===== src/rtl/sod_frame_sequencer.sv =====
// sod_frame_sequencer
// Round-robin frame scheduler in front of a single stuff_or_data decision
// engine. One channel at a time is granted a frame: the engine is loaded with
// pm/cm and a start-of-frame, then fed exactly pm valid slots paced by
// slot_en. Decisions coming back from the engine are tagged with the owning
// channel, and the frame's data count is compared against cm at frame end.
//
// Ports
//   clk, rst            clock, synchronous active-high reset
//   req[N_CH]           level request per channel
//   cm_req              per-channel data count, channel i at [i*MPT_W +: MPT_W]
//   pm_cfg              frame length in slots (shared by all channels)
//   slot_en             slot opportunity strobe
//   grant[N_CH]         one-hot, one-cycle acknowledge (accept or reject)
//   cfg_err             pulses with grant when the request is rejected
//   busy                high from grant until frame end
//   sod_pm, sod_cm      engine pm/cm, held for the frame
//   sod_sof, sod_valid  engine start-of-frame / valid_in
//   sod_sof_out, sod_valid_out, sod_ds   engine sof_out / valid_out / ds
//   ds_out, ds_valid, ds_ch, ds_last     tagged decision stream
//   frame_done, frame_ok                 frame end pulse and cm check result
//   sync_err            pulse when the engine fails to echo sof
module sod_frame_sequencer #(
   parameter int MPT_W = 8,
   parameter int N_CH  = 4,
   parameter int CH_W  = $clog2(N_CH)
) (
   input  logic                    clk,
   input  logic                    rst,
   input  logic [N_CH-1:0]         req,
   input  logic [N_CH*MPT_W-1:0]   cm_req,
   input  logic [MPT_W-1:0]        pm_cfg,
   input  logic                    slot_en,
   output logic [N_CH-1:0]         grant,
   output logic                    cfg_err,
   output logic                    busy,
   output logic [MPT_W-1:0]        sod_pm,
   output logic [MPT_W-1:0]        sod_cm,
   output logic                    sod_sof,
   output logic                    sod_valid,
   input  logic                    sod_sof_out,
   input  logic                    sod_valid_out,
   input  logic                    sod_ds,
   output logic                    ds_out,
   output logic                    ds_valid,
   output logic [CH_W-1:0]         ds_ch,
   output logic                    ds_last,
   output logic                    frame_done,
   output logic                    frame_ok,
   output logic                    sync_err
);

   localparam int CNT_W = MPT_W + 1;

   typedef enum logic [1:0] {IDLE, SOF, RUN, DRAIN} state_t;

   state_t             state_q, state_d;
   logic [CH_W-1:0]    last_ch_q, last_ch_d;
   logic [CH_W-1:0]    ch_q, ch_d;
   logic [N_CH-1:0]    grant_q, grant_d;
   logic               cfg_err_q, cfg_err_d;
   logic               busy_q, busy_d;
   logic [MPT_W-1:0]   sod_pm_q, sod_pm_d;
   logic [MPT_W-1:0]   sod_cm_q, sod_cm_d;
   logic               sod_sof_q, sod_sof_d;
   logic [CNT_W-1:0]   issued_q, issued_d;
   logic [CNT_W-1:0]   ret_q, ret_d;
   logic [CNT_W-1:0]   dcnt_q, dcnt_d;
   logic               frame_done_q, frame_done_d;
   logic               frame_ok_q, frame_ok_d;
   logic               chk_q, chk_d;          // first RUN cycle: sof echo expected
   logic [1:0]         holdoff_q, holdoff_d;  // post-reset arbitration hold-off

   // Per-channel cm fields
   logic [MPT_W-1:0]   cm_arr [N_CH];
   for (genvar gi = 0; gi < N_CH; gi++) begin : g_cm
      assign cm_arr[gi] = cm_req[gi*MPT_W +: MPT_W];
   end

   // Round-robin pick: scan from the highest offset down so the channel
   // closest after last_ch overwrites the others.
   logic [CH_W-1:0]    pick;
   logic [CH_W-1:0]    idx;
   logic               any_req;
   always_comb begin
      pick    = '0;
      idx     = '0;
      any_req = 1'b0;
      for (int i = N_CH; i >= 1; i--) begin
         idx = CH_W'((int'(last_ch_q) + i) % N_CH);
         if (req[idx]) begin
            pick    = idx;
            any_req = 1'b1;
         end
      end
   end

   logic [MPT_W-1:0]   cm_pick;
   logic [CNT_W-1:0]   pm_ext;
   logic               in_frame;
   assign cm_pick  = cm_arr[pick];
   assign pm_ext   = {1'b0, sod_pm_q};
   assign in_frame = (state_q == RUN) || (state_q == DRAIN);

   // Combinational slot metering and return path
   assign sod_valid = (state_q == RUN) && slot_en && (issued_q < pm_ext);
   assign sync_err  = (state_q == RUN) && chk_q && !sod_sof_out;
   assign ds_valid  = in_frame && sod_valid_out && !sync_err;
   assign ds_out    = sod_ds;
   assign ds_ch     = ch_q;
   assign ds_last   = ds_valid && (ret_q == pm_ext - CNT_W'(1));

   always_comb begin
      state_d      = state_q;
      last_ch_d    = last_ch_q;
      ch_d         = ch_q;
      grant_d      = '0;
      cfg_err_d    = 1'b0;
      busy_d       = busy_q;
      sod_pm_d     = sod_pm_q;
      sod_cm_d     = sod_cm_q;
      sod_sof_d    = 1'b0;
      issued_d     = issued_q;
      ret_d        = ret_q;
      dcnt_d       = dcnt_q;
      frame_done_d = 1'b0;
      frame_ok_d   = 1'b0;
      chk_d        = (state_q == SOF);
      holdoff_d    = (holdoff_q != 2'd0) ? holdoff_q - 2'd1 : 2'd0;

      case (state_q)
         IDLE: begin
            if (holdoff_q == 2'd0 && any_req) begin
               grant_d   = {{(N_CH-1){1'b0}}, 1'b1} << pick;
               last_ch_d = pick;
               if (pm_cfg == '0 || cm_pick > pm_cfg) begin
                  cfg_err_d = 1'b1;
               end else begin
                  sod_sof_d = 1'b1;
                  sod_pm_d  = pm_cfg;
                  sod_cm_d  = cm_pick;
                  ch_d      = pick;
                  busy_d    = 1'b1;
                  issued_d  = '0;
                  ret_d     = '0;
                  dcnt_d    = '0;
                  state_d   = SOF;
               end
            end
         end
         SOF: state_d = RUN;
         RUN: begin
            if (sync_err) begin
               busy_d  = 1'b0;
               state_d = IDLE;
            end else if (sod_valid) begin
               issued_d = issued_q + CNT_W'(1);
               if (issued_q + CNT_W'(1) == pm_ext) state_d = DRAIN;
            end
         end
         default: ;   // DRAIN: wait for the last decision
      endcase

      // Return accounting; the last decision closes the frame from either state
      if (ds_valid) begin
         ret_d  = ret_q + CNT_W'(1);
         dcnt_d = dcnt_q + CNT_W'(sod_ds);
         if (ds_last) begin
            frame_done_d = 1'b1;
            frame_ok_d   = (dcnt_q + CNT_W'(sod_ds)) == {1'b0, sod_cm_q};
            busy_d       = 1'b0;
            state_d      = IDLE;
         end
      end
   end

   always_ff @(posedge clk) begin
      if (rst) begin
         state_q      <= IDLE;
         last_ch_q    <= CH_W'(N_CH - 1);
         ch_q         <= '0;
         grant_q      <= '0;
         cfg_err_q    <= 1'b0;
         busy_q       <= 1'b0;
         sod_pm_q     <= '0;
         sod_cm_q     <= '0;
         sod_sof_q    <= 1'b0;
         issued_q     <= '0;
         ret_q        <= '0;
         dcnt_q       <= '0;
         frame_done_q <= 1'b0;
         frame_ok_q   <= 1'b0;
         chk_q        <= 1'b0;
         holdoff_q    <= 2'd2;
      end else begin
         state_q      <= state_d;
         last_ch_q    <= last_ch_d;
         ch_q         <= ch_d;
         grant_q      <= grant_d;
         cfg_err_q    <= cfg_err_d;
         busy_q       <= busy_d;
         sod_pm_q     <= sod_pm_d;
         sod_cm_q     <= sod_cm_d;
         sod_sof_q    <= sod_sof_d;
         issued_q     <= issued_d;
         ret_q        <= ret_d;
         dcnt_q       <= dcnt_d;
         frame_done_q <= frame_done_d;
         frame_ok_q   <= frame_ok_d;
         chk_q        <= chk_d;
         holdoff_q    <= holdoff_d;
      end
   end

   assign grant      = grant_q;
   assign cfg_err    = cfg_err_q;
   assign busy       = busy_q;
   assign sod_pm     = sod_pm_q;
   assign sod_cm     = sod_cm_q;
   assign sod_sof    = sod_sof_q;
   assign frame_done = frame_done_q;
   assign frame_ok   = frame_ok_q;

endmodule


===== config.mk =====
export PLATFORM = asap7
export DESIGN_NAME = sod_frame_sequencer
export DESIGN_NICKNAME = d
export VERILOG_FILES = /design/src/rtl/sod_frame_sequencer.sv
export SDC_FILE = /design/constraint.sdc
export NUM_CORES = 1
export LEC_CHECK = 0
export BUFFER_PORTS_ARGS = -buffer_cell BUFx2_ASAP7_75t_R
export CORE_UTILIZATION = 23
export CORNER = BC
export DETAILED_ROUTE_END_ITERATION = 12
export GPL_TIMING_DRIVEN = 0
export PLACE_DENSITY = 0.44
export SYNTH_ARGS = -nofsm -noshare
export SYNTH_HDL_FRONTEND = slang
export SYNTH_SLANG_ARGS = --single-unit

===== constraint.sdc =====
# times in ps, capacitances in fF
create_clock -name clk -period 465 [get_ports clk]
set_input_delay 23.25 -clock clk [delete_from_list [all_inputs] [get_ports clk]]
set_output_delay 23.25 -clock clk [all_outputs]
set_load 1 [all_outputs]

== Word level (Yosys, flattened, before mapping) ==
Index checks and enable logic that the tools add are counted.
Word-level totals
  bits in registers: 61
  input bits: 50
  output and inout port bits: 32
  logic and storage cells: 124
Cells by class
  reduce and logical (&&, ||, !) cells: 27
  shifts and indexed selects: 1
  add/subtract/negate cells: 9
  bitwise gates (word level): 7
  order comparisons: 7
  equal/unequal tests: 11
  mux-type cells: 45
Operators by type and width (number)
  two-way mux 9 bit: 7
  two-way mux 2 bit: 12
  adder 9 x 1 -> 9 bit, second input constant: 2
  == test 9 x 8 -> 1 bit: 2
  case mux 9 bit (2 select lines): 1
  binary-select mux 8 bit (select 2 bit): 1
  two-way mux 1 bit: 16
  two-way mux 8 bit: 2
  less-than comparator 2 x 3 -> 1 bit, second input constant: 4
  inequality test 2 bit, second input constant: 5
  adder 9 x 1 -> 9 bit: 1
  == test 9 bit: 1
  less-than comparator 9 x 8 -> 1 bit: 1
  subtractor 8 x 1 -> 9 bit, second input constant: 1
  binary-select mux 1 bit (select 2 bit): 4
  > comparator 8 bit: 1
  logical AND 1 bit: 8
  logical NOT 8 bit: 1
  nonzero test 2 bit: 4
  inverter 1 bit: 6
  case mux 2 bit (3 select lines): 1
  AND reduction 3 bit: 2
  OR reduction 3 bit: 2
  AND reduction 5 bit: 1
  other kinds (14): 21

== Logic depth before layout (Yosys ltp) ==
Gate-level depths: netlist (run 1).
  depth in word-level cells: 18
  depth in mapped cells: 17
  mapped depth without buffers: 11

== Worst setup path after synthesis (run 1) ==
OpenSTA, ideal clock, no wires.
  kind: flip-flop to flip-flop
  start point: reg last_ch_q[0]
  end point: reg sod_cm_q[2], in the netlist sod_cm[2]
  setup slack: 128.8 ps
  library setup time: 15.1 ps
  arrival time: 321.1 ps
  buffers on the path: 3
  required time: 449.9 ps
  period minus slack after synthesis: 336.2 ps
  stages on the path, launching flop included: 15
  cells stage by stage: DFFHQNx1 > NAND2x1 > OAI21x1 > AND2x4 > BUFx2 > OA21x2 > OR4x1 > NAND3x1 > OR5x1 > AO211x2 > AOI21x1 > BUFx6f > BUFx6f > NOR2x1 > OA21x2
Between the ends
  word-level cells in the longest chain between the ends: 15
  elaborated cells between the ends (all ways): 29
  classes of those cells: add/sub: 4; order compare: 1; mux: 19; bitwise: 2; reduce/logical: 3
RTL lines
  from (decl): line 58  | logic [CH_W-1:0] last_ch_q, last_ch_d;
  from (signal assigned): line 180  | last_ch_q <= CH_W'(N_CH - 1);
  from (signal assigned): line 197  | last_ch_q <= last_ch_d;
  adder 2 x 1 -> 2 bit: line 90  | idx = CH_W'((int'(last_ch_q) + i) % N_CH);
  binary-select mux 1 bit (select 2 bit): line 91  | if (req[idx]) begin
  two-way mux 1 bit (not written as such): line 91
  two-way mux 2 bit (4 in a row): line 91
  inverter 2 -> 3 bit (not written as such): line 101  | assign cm_pick = cm_arr[pick];
  binary-select mux 8 bit (select 2 bit): line 101
  two-way mux 8 bit (not written as such) (2 in a row): line 101
  > comparator 8 bit: line 136  | if (pm_cfg == '0 || cm_pick > pm_cfg) begin
  logical OR 1 bit: line 136
  inverter 1 bit (no line)
  AND reduction 3 bit (no line)
  to (signal assigned): line 203  | sod_cm_q <= sod_cm_d;
  to (decl): line 64  | logic [MPT_W-1:0] sod_cm_q, sod_cm_d;
Several ways; a longest one is shown, not always the timed one. The select of a mux whose other input is x is not followed.
A chain may end at the register's enable or synchronous reset.

== Worst setup path in the final report (run 1) ==
  start point: reg last_ch_q[0]
  end point: reg ret_q[6]
Between the ends
  word-level cells in the longest chain between the ends: 15
  elaborated cells between the ends (all ways): 30
  classes of those cells: add/sub: 4; order compare: 1; eq/ne: 1; mux: 19; bitwise: 1; reduce/logical: 4
RTL lines
  adder 2 x 1 -> 2 bit: line 90
  binary-select mux 1 bit (select 2 bit): line 91
  two-way mux 1 bit (not written as such): line 91
  two-way mux 2 bit (4 in a row): line 91
  inverter 2 -> 3 bit (not written as such): line 101
  binary-select mux 8 bit (select 2 bit): line 101
  two-way mux 8 bit (not written as such) (2 in a row): line 101
  > comparator 8 bit: line 136
  logical OR 1 bit: line 136
  inequality test 2 bit (no line)
  AND reduction 3 bit (no line) *
  to (signal assigned): line 206  | ret_q <= ret_d;
  to (decl): line 67  | logic [CNT_W-1:0] ret_q, ret_d;
Mark *: on every way between the ends. The rest lies on a longest branch, timed or not. The select of a mux whose other input is x is not followed.

==> results of run 1 <==
## synth_stat cells, types with 18 or more instances
master                number  area share (%)
AND2x2_ASAP7_75t_R        32             3.5
AND3x1_ASAP7_75t_R        35             3.9
AND4x1_ASAP7_75t_R        18             2.3
AO21x1_ASAP7_75t_R        39             4.3
BUFx2_ASAP7_75t_R         36             3.3
DFFHQNx1_ASAP7_75t_R      61              22
INVx1_ASAP7_75t_R         73             4.0
NAND2x1_ASAP7_75t_R       52             5.8
NOR2x1_ASAP7_75t_R        25             2.8
OA211x2_ASAP7_75t_R       42             6.2
OA21x2_ASAP7_75t_R        18             2.3
OAI21x1_ASAP7_75t_R       24             3.5
OR2x2_ASAP7_75t_R         19             2.1
OR3x1_ASAP7_75t_R         30             3.3
## path summary, 6_finish.rpt
check                                  start           end  cells past startpoint
worst max-delay path            last_ch_q[0]      ret_q[6]                     13
worst min-delay path               pm_cfg[1]     sod_pm[1]                      2
worst max register to register  last_ch_q[0]      ret_q[6]                     13
worst min register to register  holdoff_q[0]  holdoff_q[1]                      1
## per-layer routing
metal / wire length (um) / vias to the layer above / global-route usage (%)
M1: - / 2575 / -
M2: 1008 / 3537 / 15.65
M3: 990 / 283 / 11.27
M4: 152 / 43 / 1.803
M5: 49 / 2 / 1.319
M6: 0 / 0 / 0
M7: 0 / - / 0
## worst max-delay path: stages, from the launching register on
cell,delay (ps)
DFFHQNx1_ASAP7_75t_R,47
NAND2x1_ASAP7_75t_R,19
OAI21x1_ASAP7_75t_R,27
NAND2x2_ASAP7_75t_R,22
AND3x1_ASAP7_75t_R,21
BUFx2_ASAP7_75t_R,25
AOI21x1_ASAP7_75t_R,11
AO221x1_ASAP7_75t_R,25
OR5x1_ASAP7_75t_R,41
AO211x2_ASAP7_75t_R,24
AOI21x1_ASAP7_75t_R,31
AND2x4_ASAP7_75t_R,25
BUFx3_ASAP7_75t_R,20
OA211x2_ASAP7_75t_R,22
## state kept, by name, summed over array words and instances, names as in the netlist, 4 cells and up
signal and flops:
sod_cm 8, issued_q 9, dcnt_q 9, ret_q 9, sod_pm 8, grant 4
## layout by cell type (no fill, tap or decap), types with 12 or more instances in the layout
master,netlist,layout
BUFx2_ASAP7_75t_R,36,119
INVx1_ASAP7_75t_R,73,73
DFFHQNx1_ASAP7_75t_R,61,61
NAND2x1_ASAP7_75t_R,52,52
OA211x2_ASAP7_75t_R,42,42
AO21x1_ASAP7_75t_R,39,39
AND3x1_ASAP7_75t_R,35,35
AND2x2_ASAP7_75t_R,32,32
OR3x1_ASAP7_75t_R,30,30
NOR2x1_ASAP7_75t_R,25,25
OAI21x1_ASAP7_75t_R,24,24
OR2x2_ASAP7_75t_R,19,19
AND4x1_ASAP7_75t_R,18,18
OA21x2_ASAP7_75t_R,18,18
AO221x1_ASAP7_75t_R,15,15
XNOR2x2_ASAP7_75t_R,13,13
AO32x1_ASAP7_75t_R,12,12
## final cells by class
class                           instances  area (um2)
Clock buffer                           15       2.814
Inverter                               74       3.295
Sequential cell                        61       17.79
Multi-Input combinational cell        478       53.41
Tap cell                              136       3.966
Fill cell                            1583       247.1
Clock inverter                          1     0.07290
Buffer                                 52       4.578
Timing Repair Buffer                   83       6.051
## cells by family (layout without fill, tap and decap cells)
kind of cell,after synthesis,count (layout)
adders and majority gates,4,4
buffers and inverters,126,225
DFF,61,61
and+or+nand+nor,257,257
AOI/OAI and AO/OA,194,194
xor gates and xnor gates,23,23
## per-stage QoR
step / util (%) / power [mW] / setup WS [ps] / hold slack [ps]
after floorplan: - / 0.5391 / 128.8 / 34.33
after global placement: 26.19 / 0.6066 / 84.87 / 37.16
after detailed placement: 26.19 / 0.6059 / 85.56 / 36.77
after CTS: 27.12 / 0.8518 / 86.18 / 1.313
after global routing: 27.12 / 0.8737 / 69.09 / 0.6785
final: 27.12 / 0.8466 / 88.50 / 2.930
## power breakdown
part / total, mW / internal (mW) / switching, mW
sequential: 0.234 / 0.222 / 0.0124
clock: 0.249 / 0.167 / 0.0826
combinational: 0.363 / 0.181 / 0.182
## repair_timing
item | CTS | global route
hold endpoints to repair | 4 | 0
endpoints found under the setup margin | 0 | 0
gates resized for setup | 0 | 0
hold buffers | 4 | 0
==> flow_metrics.py, run 1 <==
metrics = {
    "run_status": {
        "outcome": "finished, final reports clean",
    },
    "hold_path": {
        "hold_path.class": "in -> reg",
    },
    "die": {
        "die_area_um2": 421.9,
        "placementRows": 68,
        "io_pins": 82,
        "fp.coreArea_um2": 339.1,
        "die-height_um": 20.54,
        "floorplan.initialDensity_pct": 23.32,
        "dieWidth_um": 20.54,
    },
    "place": {
        "detailed_place.area_um2": 88.79,
        "placedCellCount": 880,
        "finalWeightedCongestion": 0.5544,
        "dp_hpwl_um": 1711,
        "port_buffers": 79,
    },
    "setup_path": {
        "worst-r2r-setup-slack_ps": 89,
        "cp_data_arrival_time_ps": 415,
        "path_max_fanout": 10,
        "worst-endpoint-required_ps": 504,
        "timing.setup.critical_path_class": "reg -> reg",
        "endpoint_kind": "flip-flop",
        "worstSetupStartpointType": "flip-flop",
    },
    "synthesis": {
        "netlist-cell-type-count": 42,
        "synth_warnings": 1,
        "synthesis.nets": 715,
        "yosys_register_bits": 61,
        "synthesis.instances": 665,
        "synth_fa_ha_area_share_pct": 0.6638,
        "synth_compound_area_share_pct": 30.85,
        "post_synth_instance_area_um2": 79.07,
        "main_combinational_cell_family_by_area_after_synthesis": "simple AND/OR/NAND/NOR gates",
        "dominantRegCellSynth": "DFFHQNx1_ASAP7_75t_R",
        "synth_xor_area_share_pct": 4.665,
        "synth_area_per_cell_um2": 0.1189,
        "synth-seq-area-share_pct": 22.50,
        "synth-async-reset-ratio_pct": 0,
        "synth_simple_gate_area_share_pct": 31.37,
    },
    "cts": {
        "tritoncts.num_buffers": 9,
        "clock_path_buffers": 2,
        "clkSinkCount": 61,
        "root_buffer": "BUFx4_ASAP7_75t_R",
        "tritoncts": "built",
        "post-cts-setup-buffers": 0,
        "worst_skew_pair_later_pin_latency_ps": 48,
        "cts_htree_levels": 3,
        "clk_transition_reported_paths_ps": 17,
    },
    "cells_and_area": {
        "n_antenna_cell": 0,
        "area_growth_synth_to_finish_pct": 16.32,
        "drive_gt1_share_pct": 41.88,
        "nets": 809,
        "instances_no_fill": 900,
        "post-route-cell-area_um2": 91.97,
    },
    "routing": {
        "drt_first_pass_iters": 4,
        "via_per_inst": 7.156,
        "wl_um": 2202,
        "drt_iter0_drc": 179,
        "antenna_violating_nets_post_route": 0,
        "drc": 0,
        "num_vias": 6440,
        "routed_wire_length_per_instance_um": 2.447,
    },
    "sta": {
        "finalClockSkew_ps": 2.824,
        "slew_violations": 0,
        "setup_violations": 0,
        "hold_violations": 0,
        "post-route-min-period_ps": 376.5,
        "maxSlewHeadroom_pct": 80.54,
        "worstMarginPinSlew_ps": 62.27,
        "grt_setup_unrepaired": "no",
        "fmax_ghz": 2.656,
        "setup_total_negative_slack_ps": 0,
        "layout_worst_path_cycle_share_pct": 80.97,
    },
    "global_routing": {
        "grt_max_degree": 12,
        "grt_pass1_wl_um": 3272,
        "gr-total-overflow": 0,
        "tot_gr_track_use_pct": 6.159,
        "first_global_vias": 5669,
    },
    "power_and_ir_drop": {
        "vdd_drop_max_mv": 2.260,
        "p_leak_nw": 59.72,
        "power.density_mw_per_mm2": 9205,
    },
    "job": {
        "cap_viol_max_count": 0,
    },
}
(Power assumes the default switching activity.)
==> run 2, diff against run 1 <==
Settings changed: PLACE_DENSITY 0.44 to 0.45.
Clock period 465 ps to 320 ps, I/O delays scaled along.
==> flow_metrics.py, run 2 (synthesis results as in run 1) <==
metrics = {
    "die": {
        "floorplan.initialDensity_pct": 23.32,
        "dieWidth_um": 20.54,
        "fp.coreArea_um2": 339.1,
        "placementRows": 68,
        "io_pins": 82,
        "die-height_um": 20.54,
        "die_area_um2": 421.9,
    },
    "global_routing": {
        "gr-total-overflow": 0,
        "first_global_vias": 6058,
        "grt_pass1_wl_um": 3389,
        "grt_max_degree": 12,
        "tot_gr_track_use_pct": 6.343,
    },
    "power_and_ir_drop": {
        "power.density_mw_per_mm2": 12750,
        "p_leak_nw": 65.97,
        "vdd_drop_max_mv": 2.988,
    },
    "routing": {
        "antenna_violating_nets_post_route": 0,
        "wl_um": 2260,
        "routed_wire_length_per_instance_um": 2.394,
        "via_per_inst": 6.961,
        "drt_first_pass_iters": 4,
        "num_vias": 6571,
        "drc": 0,
        "drt_iter0_drc": 149,
    },
    "setup_path": {
        "timing.critical_path.max_delay_family": "simple AND/OR/NAND/NOR gates",
        "path_max_fanout": 6,
        "cp_data_arrival_time_ps": 377,
        "worst_path_most_repeated_cell": "AO221x1_ASAP7_75t_R",
        "critical_path.max_stage_delay_ps": 48,
        "cell_with_the_largest_stage_delay_on_the_worst_path": "DFFHQNx1_ASAP7_75t_R",
        "endpoint_kind": "flip-flop",
        "worstSetupStartpointType": "flip-flop",
        "path_buf_inv": 2,
        "worst-endpoint-required_ps": 360,
        "path_cells": "NAND2x1 > OAI21x1 > AND2x4 > OR3x2 > AND4x1 > AO221x1 > OR5x1 > AO211x2 > AOI21x1 > BUFx6f > BUFx4f > AO221x1 > AO32x1",
        "timing.setup.critical_path_class": "reg -> reg",
    },
    "sta": {
        "worstMarginPinSlew_ps": 49.68,
        "post-route-min-period_ps": 337.7,
        "layout_worst_path_cycle_share_pct": 105.5,
        "grt_setup_unrepaired": "yes",
        "maxSlewHeadroom_pct": 84.47,
        "fmax_ghz": 2.961,
        "hold_violations": 0,
        "slew_violations": 0,
        "finalClockSkew_ps": 3.565,
        "setup_slack_ps": -17.68,
        "setup_violations": 47,
        "setup_total_negative_slack_ps": -695.9,
    },
    "job": {
        "cap_viol_max_count": 0,
    },
    "place": {
        "detailed_place.area_um2": 88.95,
        "placedCellCount": 880,
        "dp_hpwl_um": 1705,
        "port_buffers": 79,
        "finalWeightedCongestion": 0.5510,
    },
    "cts": {
        "tritoncts": "built",
        "root_buffer": "BUFx4_ASAP7_75t_R",
        "clk_transition_reported_paths_ps": 17,
        "tritoncts.num_buffers": 9,
        "cts_htree_levels": 3,
        "clkSinkCount": 61,
        "worst_skew_pair_later_pin_latency_ps": 48,
        "clock_path_buffers": 2,
    },
    "cells_and_area": {
        "area_growth_synth_to_finish_pct": 22.79,
        "fillerInstances": 1660,
        "layout.cells.most_common": "BUFx2_ASAP7_75t_R",
        "utilization_pct": 28.63,
        "n_antenna_cell": 0,
        "post-route-cell-area_um2": 97.09,
        "instances_no_fill": 944,
        "layout.cells.most_common_list": "118 x BUFx2_ASAP7_75t_R, 71 x INVx1_ASAP7_75t_R, 60 x DFFHQNx1_ASAP7_75t_R, 51 x NAND2x1_ASAP7_75t_R, 42 x OA211x2_ASAP7_75t_R",
        "nets": 853,
        "largest_registers": "dcnt_q: 9 flops, issued_q: 9 flops, ret_q: 9 flops",
        "drive_gt1_share_pct": 46.04,
    },
    "run_status": {
        "outcome": "finished, violations left",
        "failed_checks": "negative setup slack",
    },
    "hold_path": {
        "hold_path.class": "in -> reg",
    },
}
-- run 2: cell types whose count changed in the layout (fill, tap and decap cells not counted), sizes merged --
| cell | change |
|---|---|
| BUF | +42 |
| INV | +2 |
-- run 2: what timing repair did --
item                                    in CTS  in global routing
resized for setup                           32                  9
cloned                                       4                  1
setup buffers                               22                 13
hold buffers                                 9                  0
pin swaps                                   27                 20
endpoints found under the setup margin      49                 51
hold endpoints to repair                    13                  0
-- run 2: per-stage QoR --
step | power, mW | setup slack [ps] | hold slack (ps)
after floorplan | 0.7862 | -13.48 | 27.08
after global placement | 0.8838 | -55.72 | 36.97
after detailed placement | 0.8831 | -54.54 | 36.57
after CTS | 1.233 | -17.76 | 2.100
after global routing | 1.279 | -29.10 | 2.472
final | 1.238 | -17.68 | 3.782
-- run 2: worst min-delay path, delay by kind of cell --
| family | cells | cell delay [ps] |
|---|---|---|
| AO/OA/AOI/OAI | 1 | 13 |
| AND/OR/NAND/NOR | 1 | 7 |
| buffers and inverters | 2 | 27 |
-- run 2: metal layers --
metal | routed length [um] | vias to the layer above | part of all wire [%] | track usage, %
M1 | - | 2663 | - | -
M2 | 1011 | 3575 | 45 | 15.36
M3 | 1056 | 286 | 47 | 12.39
M4 | 147 | 45 | 6.5 | 1.794
M5 | 43 | 2 | 1.9 | 1.234
M6 | 0 | 0 | 0 | 0
M7 | 0 | - | 0 | 0
-- run 2: area by class of cell --
type | count | area (um2) | share of cell area, %
plain buffers | 51 | 5.540 | 5.707
clock buffers | 13 | 2.143 | 2.208
clock inverters | 3 | 0.2187 | 0.2253
inverters | 74 | 3.324 | 3.424
multi-input cells | 478 | 53.52 | 55.13
flip-flops and latches | 61 | 17.80 | 18.34
well taps | 136 | 3.966 | 4.085
repair buffers | 128 | 10.57 | 10.89
-- run 2: report_power, final --
part           internal [mW]  switching, mW  total, mW
logic                  0.315          0.279      0.594
clock network          0.183          0.120      0.303
registers              0.323         0.0180      0.341
total                  0.820          0.417       1.24
-- run 2: worst paths after layout --
kind / slack (ps) / endpoint / cells past startpoint / startpoint
hold / removal: 4 / issued_q[1] / 4 / rst
hold reg to reg: 36 / holdoff_q[1] / 1 / holdoff_q[0]
setup / recovery: -18 / issued_q[3] / 13 / last_ch_q[0]
setup reg to reg: -18 / issued_q[3] / 13 / last_ch_q[0]
==> run 3, diff against run 2 <==
Settings changed: TNS_END_PERCENT from default to 20.
Clock period 320 ps to 310 ps, I/O delays scaled along.
==> flow_metrics.py, run 3 (synthesis results as in run 1) <==
metrics = {
    "cts": {
        "tritoncts": "built",
        "tritoncts.num_buffers": 9,
        "clk_transition_reported_paths_ps": 16,
        "clkSinkCount": 61,
        "worst_skew_pair_later_pin_latency_ps": 47,
        "clock_path_buffers": 2,
        "cts_htree_levels": 3,
        "root_buffer": "BUFx4_ASAP7_75t_R",
    },
    "cells_and_area": {
        "drive_gt1_share_pct": 44.58,
        "nets": 839,
        "n_antenna_cell": 0,
        "layout.cells.most_common_list": "117 x BUFx2_ASAP7_75t_R, 71 x INVx1_ASAP7_75t_R, 61 x DFFHQNx1_ASAP7_75t_R, 52 x NAND2x1_ASAP7_75t_R, 42 x OA211x2_ASAP7_75t_R",
        "instances_no_fill": 930,
        "area_growth_synth_to_finish_pct": 19.77,
        "largest_registers": "dcnt_q: 9 flops, issued_q: 9 flops, ret_q: 9 flops",
        "layout.cells.most_common": "BUFx2_ASAP7_75t_R",
    },
    "setup_path": {
        "endpoint_kind": "flip-flop",
        "worstSetupStartpointType": "flip-flop",
        "path_max_fanout": 10,
        "ff2ff_path_depth": 14,
        "worst-endpoint-required_ps": 356,
        "timing.setup.critical_path_class": "reg -> reg",
        "cp_data_arrival_time_ps": 385,
    },
    "routing": {
        "routed_wire_length_per_instance_um": 2.414,
        "drc": 0,
        "drt_first_pass_iters": 4,
        "routed_wl_m3_um": 1048,
        "top_layer_used": "M5",
        "drt_iter0_drc": 191,
        "m2Wirelength_um": 989,
        "dr_wl_m4_um": 156,
        "antenna_violating_nets_post_route": 0,
        "via_per_inst": 7.132,
        "num_vias": 6633,
        "wl_um": 2245,
    },
    "sta": {
        "hold_violations": 0,
        "setup_total_negative_slack_ps": -1147,
        "grt_setup_unrepaired": "yes",
        "worstMarginPinSlew_ps": 51.24,
        "setup_violations": 49,
        "slew_violations": 0,
        "finalClockSkew_ps": 2.859,
        "fmax_ghz": 2.949,
        "setup_slack_ps": -29.07,
        "maxSlewHeadroom_pct": 83.99,
        "layout_worst_path_cycle_share_pct": 109.4,
        "post-route-min-period_ps": 339.1,
    },
    "die": {
        "placementRows": 68,
        "die-height_um": 20.54,
        "floorplan.initialDensity_pct": 23.32,
        "fp.coreArea_um2": 339.1,
        "dieWidth_um": 20.54,
        "io_pins": 82,
        "die_area_um2": 421.9,
    },
    "power_and_ir_drop": {
        "vdd_drop_max_mv": 2.351,
        "power.density_mw_per_mm2": 12650,
        "p_leak_nw": 63.19,
        "post-layout-total-power_mw": 1.198,
    },
    "place": {
        "placedCellCount": 880,
        "finalWeightedCongestion": 0.5478,
        "port_buffers": 79,
        "preCtsSetupSlack_ps": -62.41,
        "dp_hpwl_um": 1704,
    },
    "hold_path": {
        "hold_depth": 2,
        "hold_path.class": "in -> reg",
    },
    "global_routing": {
        "gr-total-overflow": 0,
        "tot_gr_track_use_pct": 6.354,
        "first_global_vias": 6009,
        "grt_pass1_wl_um": 3393,
        "grt_max_degree": 11,
    },
    "job": {
        "cap_viol_max_count": 0,
    },
    "run_status": {
        "failed_checks": "negative setup slack",
        "outcome": "finished, violations left",
    },
}
-- run 3: where the power goes --
| part | total, mW | switching (mW) | internal [mW] |
|---|---|---|---|
| registers | 0.351 | 0.0181 | 0.333 |
| logic | 0.595 | 0.284 | 0.311 |
| clock network | 0.251 | 0.116 | 0.135 |
| total | 1.20 | 0.418 | 0.779 |
-- run 3: per-layer routing --
| metal | GRT usage (%) | up-vias |
|---|---|---|
| M4 | 1.475 | 41 |
| M6 | 0 | 0 |
| M1 | - | 2635 |
| M3 | 12.26 | 296 |
| M5 | 1.499 | 0 |
| M7 | 0 | - |
| M2 | 15.63 | 3661 |
-- run 3: final cells by class --
| type | count | area (um2) |
|---|---|---|
| multi-input cells | 478 | 53.44 |
| inverters | 74 | 3.324 |
| clock inverters | 2 | 0.1458 |
| repair buffers | 114 | 8.996 |
| fillers | 1681 | 244.4 |
| well taps | 136 | 3.966 |
| flip-flops and latches | 61 | 17.79 |
| clock buffers | 14 | 1.691 |
| plain buffers | 51 | 5.351 |
-- run 3: repair_timing --
item | 4_1_cts | 5_1_grt
hold endpoints to repair | 11 | 0
pin swaps | 16 | 15
setup endpoints to repair | 51 | 51
resized for setup | 21 | 9
cloned | 3 | 0
hold buffers | 8 | 0
setup buffers | 20 | 4
-- run 3: worst max-delay path: stages (launching register included) --
cell                  delay (ps)
DFFHQNx1_ASAP7_75t_R          47
NAND2x1_ASAP7_75t_R           17
OAI21x1_ASAP7_75t_R           20
AND2x4_ASAP7_75t_R            23
BUFx3_ASAP7_75t_R             21
OA21x2_ASAP7_75t_R            22
OR4x1_ASAP7_75t_R             29
NAND3x1_ASAP7_75t_R           15
OR5x1_ASAP7_75t_R             25
AO211x2_ASAP7_75t_R           25
AOI21x1_ASAP7_75t_R           14
BUFx3_ASAP7_75t_R             19
BUFx6f_ASAP7_75t_R            13
AO221x1_ASAP7_75t_R           20
AO32x1_ASAP7_75t_R            22
-- run 3: stage by stage --
| step | util, % | hold slack [ps] | instance area, um2 |
|---|---|---|---|
| after floorplan | - | 26.58 | 79.23 |
| after global placement | 26.23 | 37.29 | 88.95 |
| after detailed placement | 26.23 | 37.74 | 88.95 |
| after CTS | 27.73 | 1.139 | 94.04 |
| after global routing | 27.93 | 1.700 | 94.70 |
| final | 27.93 | 2.761 | 94.70 |
-- run 3: final timing paths --
kind                              startpoint            to  slack (ps)
worst max-delay path            last_ch_q[0]   issued_q[3]         -29
worst max register to register  last_ch_q[0]   issued_q[3]         -29
worst min-delay path               pm_cfg[2]     sod_pm[2]           3
worst min register to register  holdoff_q[0]  holdoff_q[1]          38
